[config.mk]
export PLATFORM = asap7
export DESIGN_NAME = shift_sequencer_flat
export DESIGN_NICKNAME = d
export VERILOG_FILES = /design/src/rtl/shift_seq_pkg.sv /design/src/rtl/shift_seq_if.sv /design/src/rtl/shift_amount_counter.sv /design/src/rtl/shift_sequencer.sv /design/src/flat_wrapper.sv
export SDC_FILE = /design/constraint.sdc
export NUM_CORES = 1
export LEC_CHECK = 0
export BUFFER_PORTS_ARGS = -buffer_cell BUFx2_ASAP7_75t_R
export CAP_MARGIN = 20
export CORE_ASPECT_RATIO = 0.5
export CORE_MARGIN = 2.5
export CORE_UTILIZATION = 30
export CORNER = WC
export CTS_BUF_LIST = BUFx2_ASAP7_75t_R BUFx4_ASAP7_75t_R BUFx8_ASAP7_75t_R
export DETAILED_ROUTE_END_ITERATION = 10
export GPL_TIMING_DRIVEN = 0
export PLACE_DENSITY = 0.58
export SETUP_SLACK_MARGIN = 30.0
export SLEW_MARGIN = 40
export SYNTH_ARGS = -nofsm -noshare
export SYNTH_HDL_FRONTEND = slang
export SYNTH_SLANG_ARGS = --single-unit
export TNS_END_PERCENT = 20
[constraint.sdc]
# times in ps, capacitances in fF
create_clock -name clk -period 380 [get_ports clk]
set_clock_uncertainty 20 [all_clocks]
set_input_delay 19 -clock clk [delete_from_list [all_inputs] [get_ports clk]]
set_output_delay 19 -clock clk [all_outputs]
set_load 5 [all_outputs]
[src/rtl/shift_seq_pkg.sv]
// rtl/shift_seq_pkg.sv - shared states, op bit positions and shift-function codes for shift_sequencer
package shift_seq_pkg;

  typedef enum logic [1:0] {
    IDLE  = 2'd0,
    ISSUE = 2'd1,
    WAIT  = 2'd2,
    DONE  = 2'd3
  } seq_state_e;

  localparam int OP_DIR_BIT  = 0;
  localparam int OP_PORT_BIT = 1;

  localparam logic [1:0] FUN_A_RIGHT = 2'b00;
  localparam logic [1:0] FUN_A_LEFT  = 2'b01;
  localparam logic [1:0] FUN_B_RIGHT = 2'b10;
  localparam logic [1:0] FUN_B_LEFT  = 2'b11;

  // Shift unit function code is {port select, direction}.
  function automatic logic [1:0] op_to_fun(input logic [1:0] op);
    return {op[OP_PORT_BIT], op[OP_DIR_BIT]};
  endfunction

endpackage

[src/rtl/shift_seq_if.sv]
// rtl/shift_seq_if.sv - request/result handshake bundle between command decoder and shift_sequencer
interface shift_seq_if #(
  parameter int DATA_WIDTH = 16,
  parameter int AMT_WIDTH  = 5
);
  logic                  req_valid;
  logic                  req_ready;
  logic [1:0]            req_op;
  logic [DATA_WIDTH-1:0] req_data;
  logic [AMT_WIDTH-1:0]  req_amt;
  logic                  res_valid;
  logic                  res_ready;
  logic [DATA_WIDTH-1:0] res_data;
  logic                  res_err;

  modport master (
    output req_valid, req_op, req_data, req_amt, res_ready,
    input  req_ready, res_valid, res_data, res_err
  );

  modport slave (
    input  req_valid, req_op, req_data, req_amt, res_ready,
    output req_ready, res_valid, res_data, res_err
  );
endinterface

[src/rtl/shift_amount_counter.sv]
// rtl/shift_amount_counter.sv - loadable down-counter of remaining shift steps, saturating at zero
module shift_amount_counter #(
  parameter int AMT_WIDTH = 5
) (
  input  logic                 clk,
  input  logic                 rst,
  input  logic                 i_load,
  input  logic [AMT_WIDTH-1:0] i_load_val,
  input  logic                 i_dec,
  output logic [AMT_WIDTH-1:0] o_count,
  output logic                 o_zero
);

  localparam logic [AMT_WIDTH-1:0] AMT_ONE = AMT_WIDTH'(1);

  logic [AMT_WIDTH-1:0] r_count;

  // Load wins over decrement; decrement stops at zero so the count never wraps.
  always_ff @(posedge clk) begin
    if (rst) begin
      r_count <= '0;
    end else if (i_load) begin
      r_count <= i_load_val;
    end else if (i_dec && (r_count != '0)) begin
      r_count <= r_count - AMT_ONE;
    end
  end

  assign o_count = r_count;
  assign o_zero  = (r_count == '0);

endmodule

[src/rtl/shift_sequencer.sv]
// rtl/shift_sequencer.sv - iterates the 1-bit registered shift unit for multi-position shifts (option: SHIFT_SEQ_FASTPATH_EN)
module shift_sequencer
  import shift_seq_pkg::*;
#(
  parameter int DATA_WIDTH = 16,
  parameter int AMT_WIDTH  = 5
) (
  input  logic                  clk,
  input  logic                  rst,
  shift_seq_if.slave            bus,
  output logic                  busy,
  output logic                  sh_en,
  output logic [1:0]            sh_fun,
  output logic [DATA_WIDTH-1:0] sh_a,
  output logic [DATA_WIDTH-1:0] sh_b,
  input  logic [DATA_WIDTH-1:0] sh_out,
  input  logic                  sh_flag
);

  localparam logic [AMT_WIDTH-1:0] AMT_ONE = AMT_WIDTH'(1);

  seq_state_e            r_state;
  seq_state_e            w_next;
  logic [1:0]            r_op;
  logic [DATA_WIDTH-1:0] r_work;
  logic                  r_err;
  logic                  w_load;
  logic                  w_dec;
  logic [AMT_WIDTH-1:0]  w_count;
  logic                  w_zero;
  logic                  w_fast;
  logic [1:0]            w_fun;
  logic                  w_drive_a;
  logic                  w_drive_b;

`ifdef SHIFT_SEQ_FASTPATH_EN
  localparam logic [AMT_WIDTH:0] DW_AMT = DATA_WIDTH[AMT_WIDTH:0];
  // Any amount of DATA_WIDTH or more shifts every bit out, so the answer is known up front.
  assign w_fast = ({1'b0, bus.req_amt} >= DW_AMT);
`else
  assign w_fast = 1'b0;
`endif

  shift_amount_counter #(
    .AMT_WIDTH (AMT_WIDTH)
  ) u_cnt (
    .clk        (clk),
    .rst        (rst),
    .i_load     (w_load),
    .i_load_val (bus.req_amt),
    .i_dec      (w_dec),
    .o_count    (w_count),
    .o_zero     (w_zero)
  );

  // State register.
  always_ff @(posedge clk) begin
    if (rst) begin
      r_state <= IDLE;
    end else begin
      r_state <= w_next;
    end
  end

  // Next state and handshake/strobe outputs.
  always_comb begin
    w_next        = r_state;
    bus.req_ready = 1'b0;
    bus.res_valid = 1'b0;
    sh_en         = 1'b0;
    w_load        = 1'b0;
    w_dec         = 1'b0;
    case (r_state)
      IDLE: begin
        bus.req_ready = !rst;
        if (bus.req_valid && !rst) begin
          w_load = 1'b1;
          w_next = ((bus.req_amt == '0) || w_fast) ? DONE : ISSUE;
        end
      end
      ISSUE: begin
        // A zero count here would mean nothing left to do; never pulse the unit for it.
        sh_en  = !w_zero;
        w_next = w_zero ? DONE : WAIT;
      end
      WAIT: begin
        w_dec  = 1'b1;
        w_next = (w_count == AMT_ONE) ? DONE : ISSUE;
      end
      DONE: begin
        bus.res_valid = 1'b1;
        if (bus.res_ready) begin
          w_next = IDLE;
        end
      end
      default: w_next = IDLE;
    endcase
  end

  // Work register, latched op and sticky error flag.
  always_ff @(posedge clk) begin
    if (rst) begin
      r_op   <= '0;
      r_work <= '0;
      r_err  <= 1'b0;
    end else begin
      case (r_state)
        IDLE: begin
          if (w_load) begin
            r_op   <= bus.req_op;
            r_work <= w_fast ? '0 : bus.req_data;
            r_err  <= 1'b0;
          end
        end
        WAIT: begin
          r_work <= sh_out;
          if (!sh_flag) begin
            r_err <= 1'b1;
          end
        end
        DONE: begin
          if (bus.res_ready) begin
            r_err <= 1'b0;
          end
        end
        default: begin
        end
      endcase
    end
  end

  assign w_fun     = op_to_fun(r_op);
  assign w_drive_a = (w_fun == FUN_A_RIGHT) || (w_fun == FUN_A_LEFT);
  assign w_drive_b = (w_fun == FUN_B_RIGHT) || (w_fun == FUN_B_LEFT);

  // Operands and function are only presented during the enable pulse; otherwise both ports idle at 0.
  assign sh_fun = sh_en ? w_fun : 2'b00;
  assign sh_a   = (sh_en && w_drive_a) ? r_work : '0;
  assign sh_b   = (sh_en && w_drive_b) ? r_work : '0;

  assign busy         = (r_state != IDLE);
  assign bus.res_data = (r_state == DONE) ? r_work : '0;
  assign bus.res_err  = (r_state == DONE) ? r_err : 1'b0;

endmodule

[src/flat_wrapper.sv]
// flat-port wrapper written by rule: the top's interface ports become plain ports
module shift_sequencer_flat import shift_seq_pkg::*;
#(
  parameter int DATA_WIDTH = 16,
  parameter int AMT_WIDTH  = 5
)
  (clk, rst, busy, sh_en, sh_fun, sh_a, sh_b, sh_out, sh_flag, bus_req_valid, bus_req_op, bus_req_data, bus_req_amt, bus_res_ready, bus_req_ready, bus_res_valid, bus_res_data, bus_res_err);
  shift_seq_if #(.DATA_WIDTH(DATA_WIDTH), .AMT_WIDTH(AMT_WIDTH)) bus_i ();
  input  logic clk;
  input  logic rst;
  output logic busy;
  output logic sh_en;
  output logic [1:0] sh_fun;
  output logic [DATA_WIDTH-1:0] sh_a;
  output logic [DATA_WIDTH-1:0] sh_b;
  input  logic [DATA_WIDTH-1:0] sh_out;
  input  logic sh_flag;
  input wire logic [$bits(bus_i.req_valid)-1:0] bus_req_valid;
  input wire logic [$bits(bus_i.req_op)-1:0] bus_req_op;
  input wire logic [$bits(bus_i.req_data)-1:0] bus_req_data;
  input wire logic [$bits(bus_i.req_amt)-1:0] bus_req_amt;
  input wire logic [$bits(bus_i.res_ready)-1:0] bus_res_ready;
  output wire logic [$bits(bus_i.req_ready)-1:0] bus_req_ready;
  output wire logic [$bits(bus_i.res_valid)-1:0] bus_res_valid;
  output wire logic [$bits(bus_i.res_data)-1:0] bus_res_data;
  output wire logic [$bits(bus_i.res_err)-1:0] bus_res_err;
  assign bus_i.req_valid = bus_req_valid;
  assign bus_i.req_op = bus_req_op;
  assign bus_i.req_data = bus_req_data;
  assign bus_i.req_amt = bus_req_amt;
  assign bus_i.res_ready = bus_res_ready;
  assign bus_req_ready = bus_i.req_ready;
  assign bus_res_valid = bus_i.res_valid;
  assign bus_res_data = bus_i.res_data;
  assign bus_res_err = bus_i.res_err;
  shift_sequencer #(.DATA_WIDTH(DATA_WIDTH), .AMT_WIDTH(AMT_WIDTH)) u_core (.clk(clk), .rst(rst), .bus(bus_i), .busy(busy), .sh_en(sh_en), .sh_fun(sh_fun), .sh_a(sh_a), .sh_b(sh_b), .sh_out(sh_out), .sh_flag(sh_flag));
endmodule
==> impl_metrics.tcl, run 1 <==
set metrics [dict create \
    status "complete, but fails checks" \
    violations "setup timing" \
    dieHeight_um 11.9 \
    die_area_um2 222 \
    crit_arrival_ps 448 \
    syn_area_um2 28.2 \
    worstHoldStart "bus_req_op[0]" \
    cts_buffer_depth 2 \
    yosysSeqAreaShare 0.268 \
    num_vias 2631 \
    cts_tree "built" \
    via_per_inst 6.19 \
    finalHoldViolCount 0 \
    rr_worst_depth 7 \
    fin_crit_sh 1.28 \
    cp_common_cell "BUFx6f" \
    powerDensity_nw_per_um2 5280 \
    rsz0062_at_grt "yes" \
    dp_hpwl_um 752 \
    final_max_slew_viol_count 0 \
    crit_type "reg -> out" \
    fp-row-count 24 \
    synth_cell_types 29 \
    cp_slowest_cell "DFFHQNx1" \
    cpPeakStageDelay_ps 93 \
    syn_inst 245 \
    diodes 0 \
    drtIter0Drc 50 \
    cts.sinks 26 \
    finalSetupViolations 47 \
    m2_length_um 297 \
    grt_pass1_vias 2647 \
    period_needed_ps 487 \
    cp.required_ps 341 \
    ys_seq_elements 26 \
    min_path_cells 4 \
    fin_nets 423 \
    fillerInstances 464 \
    max_freq_ghz 2.05 \
    drt_pass1_iterations 2 \
    ant_nets 0 \
    cts_root_buf "BUFx4" \
    area_growth_syn_to_layout_pct 55.7 \
    grt_pass1_wl_mm 1.39 \
    path_clk_slew_ps 41 \
    mostFrequentLayoutCells "BUFx2 (90), BUFx3 (35), BUFx6f (33), NOR2x1 (33), DFFHQNx1 (26)" \
    drc 0 \
    m3_length_um 398 \
    track_usage 0.0495 \
    ys_warn_count 1 \
    utilization 0.497 \
    globalRouteOverflowTotal 0 \
    p_leak_nw 756 \
    syn_nets 289 \
    grt_max_degree 14 \
    setup_slack_ps -107 \
    die-width_um 18.7 \
    slew_headroom 0.649 \
    start_util 0.319 \
    r2r_end "u_core.u_cnt.o_count[0]$_SDFFE_PP0P_" \
    whs_endpoint "u_core.r_op[0]$_SDFFE_PP0P_" \
    wl_per_cell_um 2.14 \
    rrSetupSlack_ps -31 \
    total_power_mw 0.232 \
    numPortBuffers 98 \
    coreArea_um2 88.5 \
    insertion_delay_ps 78 \
    cp-start-kind "flop" \
    place_congestion 0.515 \
    htree_levels 1 \
    cts_buffers 3 \
    crit_fanout 5 \
    hold_ws_ps 4.23 \
    end_kind "output pin" \
    io_pins 99 \
    cap_viol_max_count 0 \
    ir_drop_mv 1.68 \
    wl_um 911 \
    drive_gt1_frac 0.621 \
    layout_commonest_cell "BUFx2" \
    hold_class "in -> reg" \
    syn_avg_cell_area_um2 0.115 \
    worst_pin_slew_ps 112 \
    r2r-start "u_core.u_cnt.o_count[2]$_SDFFE_PP0P_" \
    crit_chain "AND5x2, OR3x2, BUFx6f, INVx4, NAND2x2, BUFx6f, NOR2x1, BUFx3" \
    m4_wirelength_um 63 \
]
-- layer usage --
metal / global-route usage / share of wire / up-vias
M4: 0.0154 / 0.069 / 86
M7: 0 / 0 / -
M2: 0.0869 / 0.33 / 1319
M5: 0.0468 / 0.17 / 0
M6: 0 / 0 / 0
M1: - / - / 1068
M3: 0.0955 / 0.44 / 158
-- what timing repair did --
item	in CTS	in global routing
setup buffers	8	2
pin swaps	15	16
resized for setup	124	13
cloned	3	0
setup endpoints to repair	75	76
endpoints found under the hold margin	9	0
hold buffers	18	0
-- synthesized netlist by cell type --
library cell,count,share of area
AND2x2,3,0.0093
AND3x1,20,0.062
AND4x1,1,0.0036
AND5x1,2,0.0083
AO21x1,20,0.062
AO32x1,1,0.0041
AOI211x1,1,0.0062
AOI21x1,4,0.017
BUFx12f,1,0.0093
BUFx2,27,0.070
BUFx3,3,0.0093
BUFx4f,1,0.0041
BUFx6f,5,0.026
DFFHQNx1,26,0.27
INVx1,8,0.012
INVx2,1,0.0021
INVx3,2,0.0052
NAND2x1,21,0.065
NAND2x2,2,0.010
NOR2x1,45,0.14
NOR2x2,9,0.046
OA211x2,19,0.078
OA21x2,8,0.029
OA22x2,1,0.0052
OAI21x1,3,0.012
OR2x2,4,0.012
OR3x1,4,0.012
OR3x2,1,0.0036
OR4x1,2,0.0072
-- worst max-delay path, delay by kind of cell (launching register included) --
kind                   cells  cell delay (ps)
buffers and inverters      4              121
flip-flops                 1               93
AND/OR/NAND/NOR            4              153
-- worst max-delay path by stage --
stage	from	endpoint	slack (ps)	cells past startpoint
6_report	u_core.u_cnt.o_count[2]$_SDFFE_PP0P_	sh_a[3]	-107	8
5_1_grt	u_core.u_cnt.o_count[2]$_SDFFE_PP0P_	sh_a[1]	-120	8
4_1_cts	u_core.u_cnt.o_count[2]$_SDFFE_PP0P_	sh_b[8]	-116	7
3_5_place_dp	u_core.u_cnt.o_count[0]$_SDFFE_PP0P_	sh_b[6]	-71	7
3_3_place_gp	u_core.u_cnt.o_count[0]$_SDFFE_PP0P_	sh_b[10]	-70	7
2_1_floorplan	u_core.u_cnt.o_count[0]$_SDFFE_PP0P_	sh_a[10]	-19	6
-- per-stage QoR --
stage | area [um2] | setup TNS (ps) | cells | setup slack, ps
after floorplan | 29.0 | -382 | 245 | -18.9
after global placement | 37.5 | -1945 | 391 | -69.7
after detailed placement | 37.5 | -2126 | 391 | -71.5
after CTS | 43.3 | -3627 | 423 | -116
after global routing | 44.0 | -4405 | 425 | -120
final | 44.0 | -3764 | 425 | -107
-- cell type report --
class | count | area, um2 | area share
Sequential cell | 26 | 7.58 | 0.172
Inverter | 11 | 0.583 | 0.0133
Tap cell | 48 | 1.40 | 0.0318
Clock buffer | 3 | 0.306 | 0.00697
Multi-Input combinational cell | 171 | 17.8 | 0.406
Buffer | 37 | 4.21 | 0.0959
Timing Repair Buffer | 129 | 12.0 | 0.274
-- logic make-up after synthesis --
kind of cell	synth area share
AO/OA/AOI/OAI	0.214
buffers and inverters	0.138
flip-flops	0.268
AND/OR/NAND/NOR	0.380
-- state kept, by name, summed over array words and instances (netlist names) --
signal,count
u_core.r_state,2
u_core.r_err,1
u_core.r_work,16
u_core.r_op,2
u_core.u_cnt.o_count,5
-- power by group --
part           total (mW)  internal [mW]  switching [mW]  leakage, nW
combinational       0.113         0.0603          0.0521          679
sequential         0.0891         0.0760          0.0131         71.6
clock              0.0301         0.0113          0.0188         4.95
(Power assumes the default switching activity.)
==> run 2: changes to the inputs <==
Settings changed: TNS_END_PERCENT 20 to 5.
==> impl_metrics.tcl, run 2 (synthesized netlist as in run 1, its figures left out) <==
set metrics [dict create \
    largest_register_ffs 16 \
    drc 0 \
    p_leak_nw 736 \
    drive_gt1_frac 0.613 \
    rsz0062_at_grt "yes" \
    cap_viol_max_count 0 \
    drtIter0Drc 53 \
    final_max_slew_viol_count 0 \
    num_vias 2611 \
    period_needed_ps 496 \
    grt_pass1_wl_mm 1.37 \
    die-width_um 18.7 \
    crit_fanout 5 \
    dp_hpwl_um 752 \
    setup_slack_ps -116 \
    worst_pin_slew_ps 112 \
    hold_ws_ps 4.71 \
    htree_levels 1 \
    final.setup.tns_ps -3613 \
    largest-register "u_core.r_work" \
    cts_tree "built" \
    violations "setup timing" \
    drt_pass1_iterations 3 \
    fin_area_um2 43.2 \
    dp_cells 391 \
    place_area_um2 37.5 \
    diodes 0 \
    grt_pass1_vias 2622 \
    cts_buffers 3 \
    total_power_mw 0.228 \
    via_per_inst 6.22 \
    ir_drop_mv 1.65 \
    cp.required_ps 341 \
    track_usage 0.0487 \
    end_kind "output pin" \
    status "complete, but fails checks" \
    wl_um 897 \
    finalSetupViolations 47 \
    die_area_um2 222 \
    grt_max_degree 14 \
    ant_nets 0 \
    cts_root_buf "BUFx4" \
    cp-start-kind "flop" \
    cts.sinks 26 \
    mostFrequentLayoutCells "BUFx2 (89), BUFx3 (36), NOR2x1 (34), BUFx6f (29), DFFHQNx1 (26)" \
    io_pins 99 \
    start_util 0.319 \
    finalHoldViolCount 0 \
    final_cells 420 \
    max_freq_ghz 2.02 \
    coreArea_um2 88.5 \
    fp-row-count 24 \
    slew_headroom 0.649 \
    fin_nets 418 \
    numPortBuffers 98 \
    fin_crit_sh 1.30 \
    layout_commonest_cell "BUFx2" \
    hold_class "in -> reg" \
    powerDensity_nw_per_um2 5270 \
    crit_type "reg -> out" \
    path_clk_slew_ps 41 \
    wl_per_cell_um 2.14 \
    globalRouteOverflowTotal 0 \
    area_growth_syn_to_layout_pct 53.1 \
    insertion_delay_ps 78 \
    place_congestion 0.515 \
    cts_buffer_depth 2 \
    crit_arrival_ps 457 \
    fillerInstances 463 \
    dieHeight_um 11.9 \
]
[run 2: layout make-up]
| cell class | instances | area [um2] | share of cell area |
|---|---|---|---|
| repair buffers | 124 | 11.3 | 0.262 |
| well taps | 48 | 1.40 | 0.0324 |
| multi-input cells | 171 | 17.8 | 0.411 |
| inverters | 11 | 0.598 | 0.0138 |
| plain buffers | 37 | 4.24 | 0.0981 |
| clock buffers | 3 | 0.306 | 0.00708 |
| flip-flops and latches | 26 | 7.58 | 0.175 |
[run 2: worst paths after layout]
path	startpoint	endpoint	slack [ps]	cells after the start
max reg2reg	u_core.u_cnt.o_count[2]$_SDFFE_PP0P_	u_core.u_cnt.o_count[0]$_SDFFE_PP0P_	-31	7
min reg2reg	u_core.r_err$_SDFFE_PP0P_	u_core.r_err$_SDFFE_PP0P_	81	2
max	u_core.u_cnt.o_count[2]$_SDFFE_PP0P_	sh_b[8]	-116	7
min	bus_req_op[0]	u_core.r_op[0]$_SDFFE_PP0P_	5	4
[run 2: what timing repair did]
| action | CTS | global route |
|---|---|---|
| endpoints found under the setup margin | 75 | 76 |
| gates cloned | 2 | 0 |
| pin swaps | 15 | 14 |
| setup buffers | 6 | 0 |
| hold endpoints to repair | 9 | 0 |
| resized for setup | 121 | 8 |
| hold buffers | 18 | 0 |
[run 2: per-stage QoR]
| step | setup slack [ps] | util |
|---|---|---|
| 3_5_place_dp | -71.5 | 0.424 |
| 6_report | -116 | 0.488 |
| 5_1_grt | -129 | 0.488 |
| 2_1_floorplan | -18.9 | - |
| 3_3_place_gp | -69.7 | 0.424 |
| 4_1_cts | -116 | 0.486 |
[run 2: layer usage]
layer,routed length (um),track usage,share of wire,up-vias
M3,391,0.0936,0.44,153
M5,151,0.0468,0.17,0
M6,0,0,0,0
M1,-,-,-,1058
M7,0,0,0,-
M4,61,0.0152,0.068,84
M2,292,0.0851,0.33,1316
[run 2: critical path, stage by stage (launching register included)]
cell,delay [ps]
DFFHQNx1,93
AND5x2,57
OR3x2,64
OR2x2,45
BUFx6f,35
BUFx12f,32
NOR2x2,16
BUFx6f,32
[run 2: where the power goes]
part           total (mW)  switching (mW)  internal (mW)
logic               0.109          0.0509         0.0570
clock network      0.0301          0.0188         0.0113
registers          0.0890          0.0130         0.0760
==> run 3: changes to the inputs <==
Settings changed: CORE_UTILIZATION 30 to 35, PLACE_DENSITY 0.58 to 0.65.
==> impl_metrics.tcl, run 3 (synthesized netlist as in run 1, its figures left out) <==
set metrics [dict create \
    status "complete, but fails checks" \
    violations "setup timing" \
    crit_chain "AND5x2, OR3x2, OR2x2, BUFx6f, BUFx12f, NOR2x2, BUFx6f" \
    cp_slowest_cell "DFFHQNx1" \
    final.setup.tns_ps -3460 \
    cp.required_ps 341 \
    mostFrequentLayoutCells "BUFx2 (91), BUFx3 (36), NOR2x1 (35), BUFx6f (29), DFFHQNx1 (26)" \
    cp_common_cell "BUFx6f" \
    crit_arrival_ps 451 \
    numPortBuffers 98 \
    ant_nets 0 \
    drive_gt1_frac 0.612 \
    start_util 0.376 \
    preCtsSetupSlack_ps -69.2 \
    crit_fanout 5 \
    finalSetupViolations 46 \
    largest_register_ffs 16 \
    hold_class "in -> reg" \
    r2r-start "u_core.u_cnt.o_count[0]$_SDFFE_PP0P_" \
    wl_per_cell_um 2.11 \
    max_freq_ghz 2.04 \
    track_usage 0.0530 \
    fin_nets 420 \
    cts.sinks 26 \
    end_kind "output pin" \
    wl_um 884 \
    cap_viol_max_count 0 \
    io_pins 99 \
    dp_hpwl_um 724 \
    finalHoldViolCount 0 \
    slew_headroom 0.640 \
    cts_buffer_depth 2 \
    via_per_inst 6.17 \
    dp_cells 387 \
    globalRouteOverflowTotal 0 \
    r2r_end "u_core.u_cnt.o_count[0]$_SDFFE_PP0P_" \
    grt_pass1_vias 2531 \
    hold_ws_ps 5.72 \
    setup.worst_path.start "u_core.u_cnt.o_count[0]$_SDFFE_PP0P_" \
    crit_type "reg -> out" \
    rr_worst_depth 7 \
    area_growth_syn_to_layout_pct 52.7 \
    diodes 0 \
    largest-register "u_core.r_work" \
    cts_root_buf "BUFx4" \
    die_area_um2 201 \
    dieHeight_um 11.4 \
    worst_pin_slew_ps 115 \
    drc 0 \
    layout_commonest_cell "BUFx2" \
    cts_buffers 3 \
    endpoint "sh_b[13]" \
    final_cells 418 \
    drtIter0Drc 72 \
    final_max_slew_viol_count 0 \
    worstHoldStart "bus_req_op[1]" \
    cts_tree "built" \
    setup_slack_ps -110 \
    insertion_delay_ps 77 \
    rrSetupSlack_ps -30 \
    htree_levels 1 \
    rsz0062_at_grt "yes" \
    p_leak_nw 734 \
    ir_drop_mv 2.17 \
    place_congestion 0.534 \
    fin_crit_sh 1.29 \
    cpPeakStageDelay_ps 92 \
    path_clk_slew_ps 39 \
    grt_pass1_wl_mm 1.36 \
    fp-row-count 22 \
    powerDensity_nw_per_um2 5270 \
    die-width_um 17.7 \
    coreArea_um2 75.1 \
    period_needed_ps 490 \
    num_vias 2580 \
    grt_max_degree 14 \
    drt_pass1_iterations 4 \
    cp-start-kind "flop" \
]
## run 3: area by class of cell
| class | count | area (um2) |
|---|---|---|
| Buffer | 37 | 4.26 |
| Clock buffer | 3 | 0.306 |
| Fill cell | 397 | 31.9 |
| Inverter | 11 | 0.583 |
| Multi-Input combinational cell | 171 | 17.7 |
| Sequential cell | 26 | 7.58 |
| Tap cell | 44 | 1.28 |
| Timing Repair Buffer | 126 | 11.4 |
## run 3: what timing repair did
action / 4_1_cts / 5_1_grt
endpoints found under the hold margin: 9 / 0
cloned: 3 / 0
hold buffers: 18 / 0
pin swaps: 18 / 14
setup buffers: 6 / 1
gates resized for setup: 122 / 3
endpoints found under the setup margin: 74 / 75
## run 3: layer usage
layer,vias to the layer above,share of wire,global-route usage,routed length (um)
M3,157,0.43,0.101,384
M1,1062,-,-,-
M7,-,0,0,0
M4,83,0.066,0.0188,58
M5,0,0.17,0.0490,146
M6,0,0,0,0
M2,1278,0.33,0.0941,295
## run 3: worst min-delay path by stage
stage                                                      end  slack, ps  cells after the start
final                              u_core.r_op[1]$_SDFFE_PP0P_          6                      4
after global routing               u_core.r_op[1]$_SDFFE_PP0P_          4                      4
after CTS                          u_core.r_op[1]$_SDFFE_PP0P_          3                      4
after detailed placement             u_core.r_err$_SDFFE_PP0P_         39                      3
after global placement               u_core.r_err$_SDFFE_PP0P_         39                      3
after floorplan           u_core.u_cnt.o_count[2]$_SDFFE_PP0P_         13                      2
## run 3: critical path: cells and delay by family, from the launching register on
kind / cells / cell delay [ps]
DFF: 1 / 92
and+or+nand+nor: 4 / 179
buffers and inverters: 3 / 99
## run 3: where the power goes
part	switching (mW)	internal, mW	leakage [nW]
Combinational	0.0510	0.0575	657
Sequential	0.0128	0.0760	71.6
Clock	0.0181	0.0113	4.95
Total	0.0818	0.145	734
## run 3: through the flow
| stage | util | instance area [um2] | total power, mW |
|---|---|---|---|
| global route | 0.575 | 43.1 | 0.236 |
| CTS | 0.573 | 43.0 | 0.228 |
| detailed placement | 0.498 | 37.4 | 0.184 |
| global placement | 0.498 | 37.4 | 0.183 |
| floorplan | - | 29.0 | 0.165 |
| finish | 0.575 | 43.1 | 0.227 |
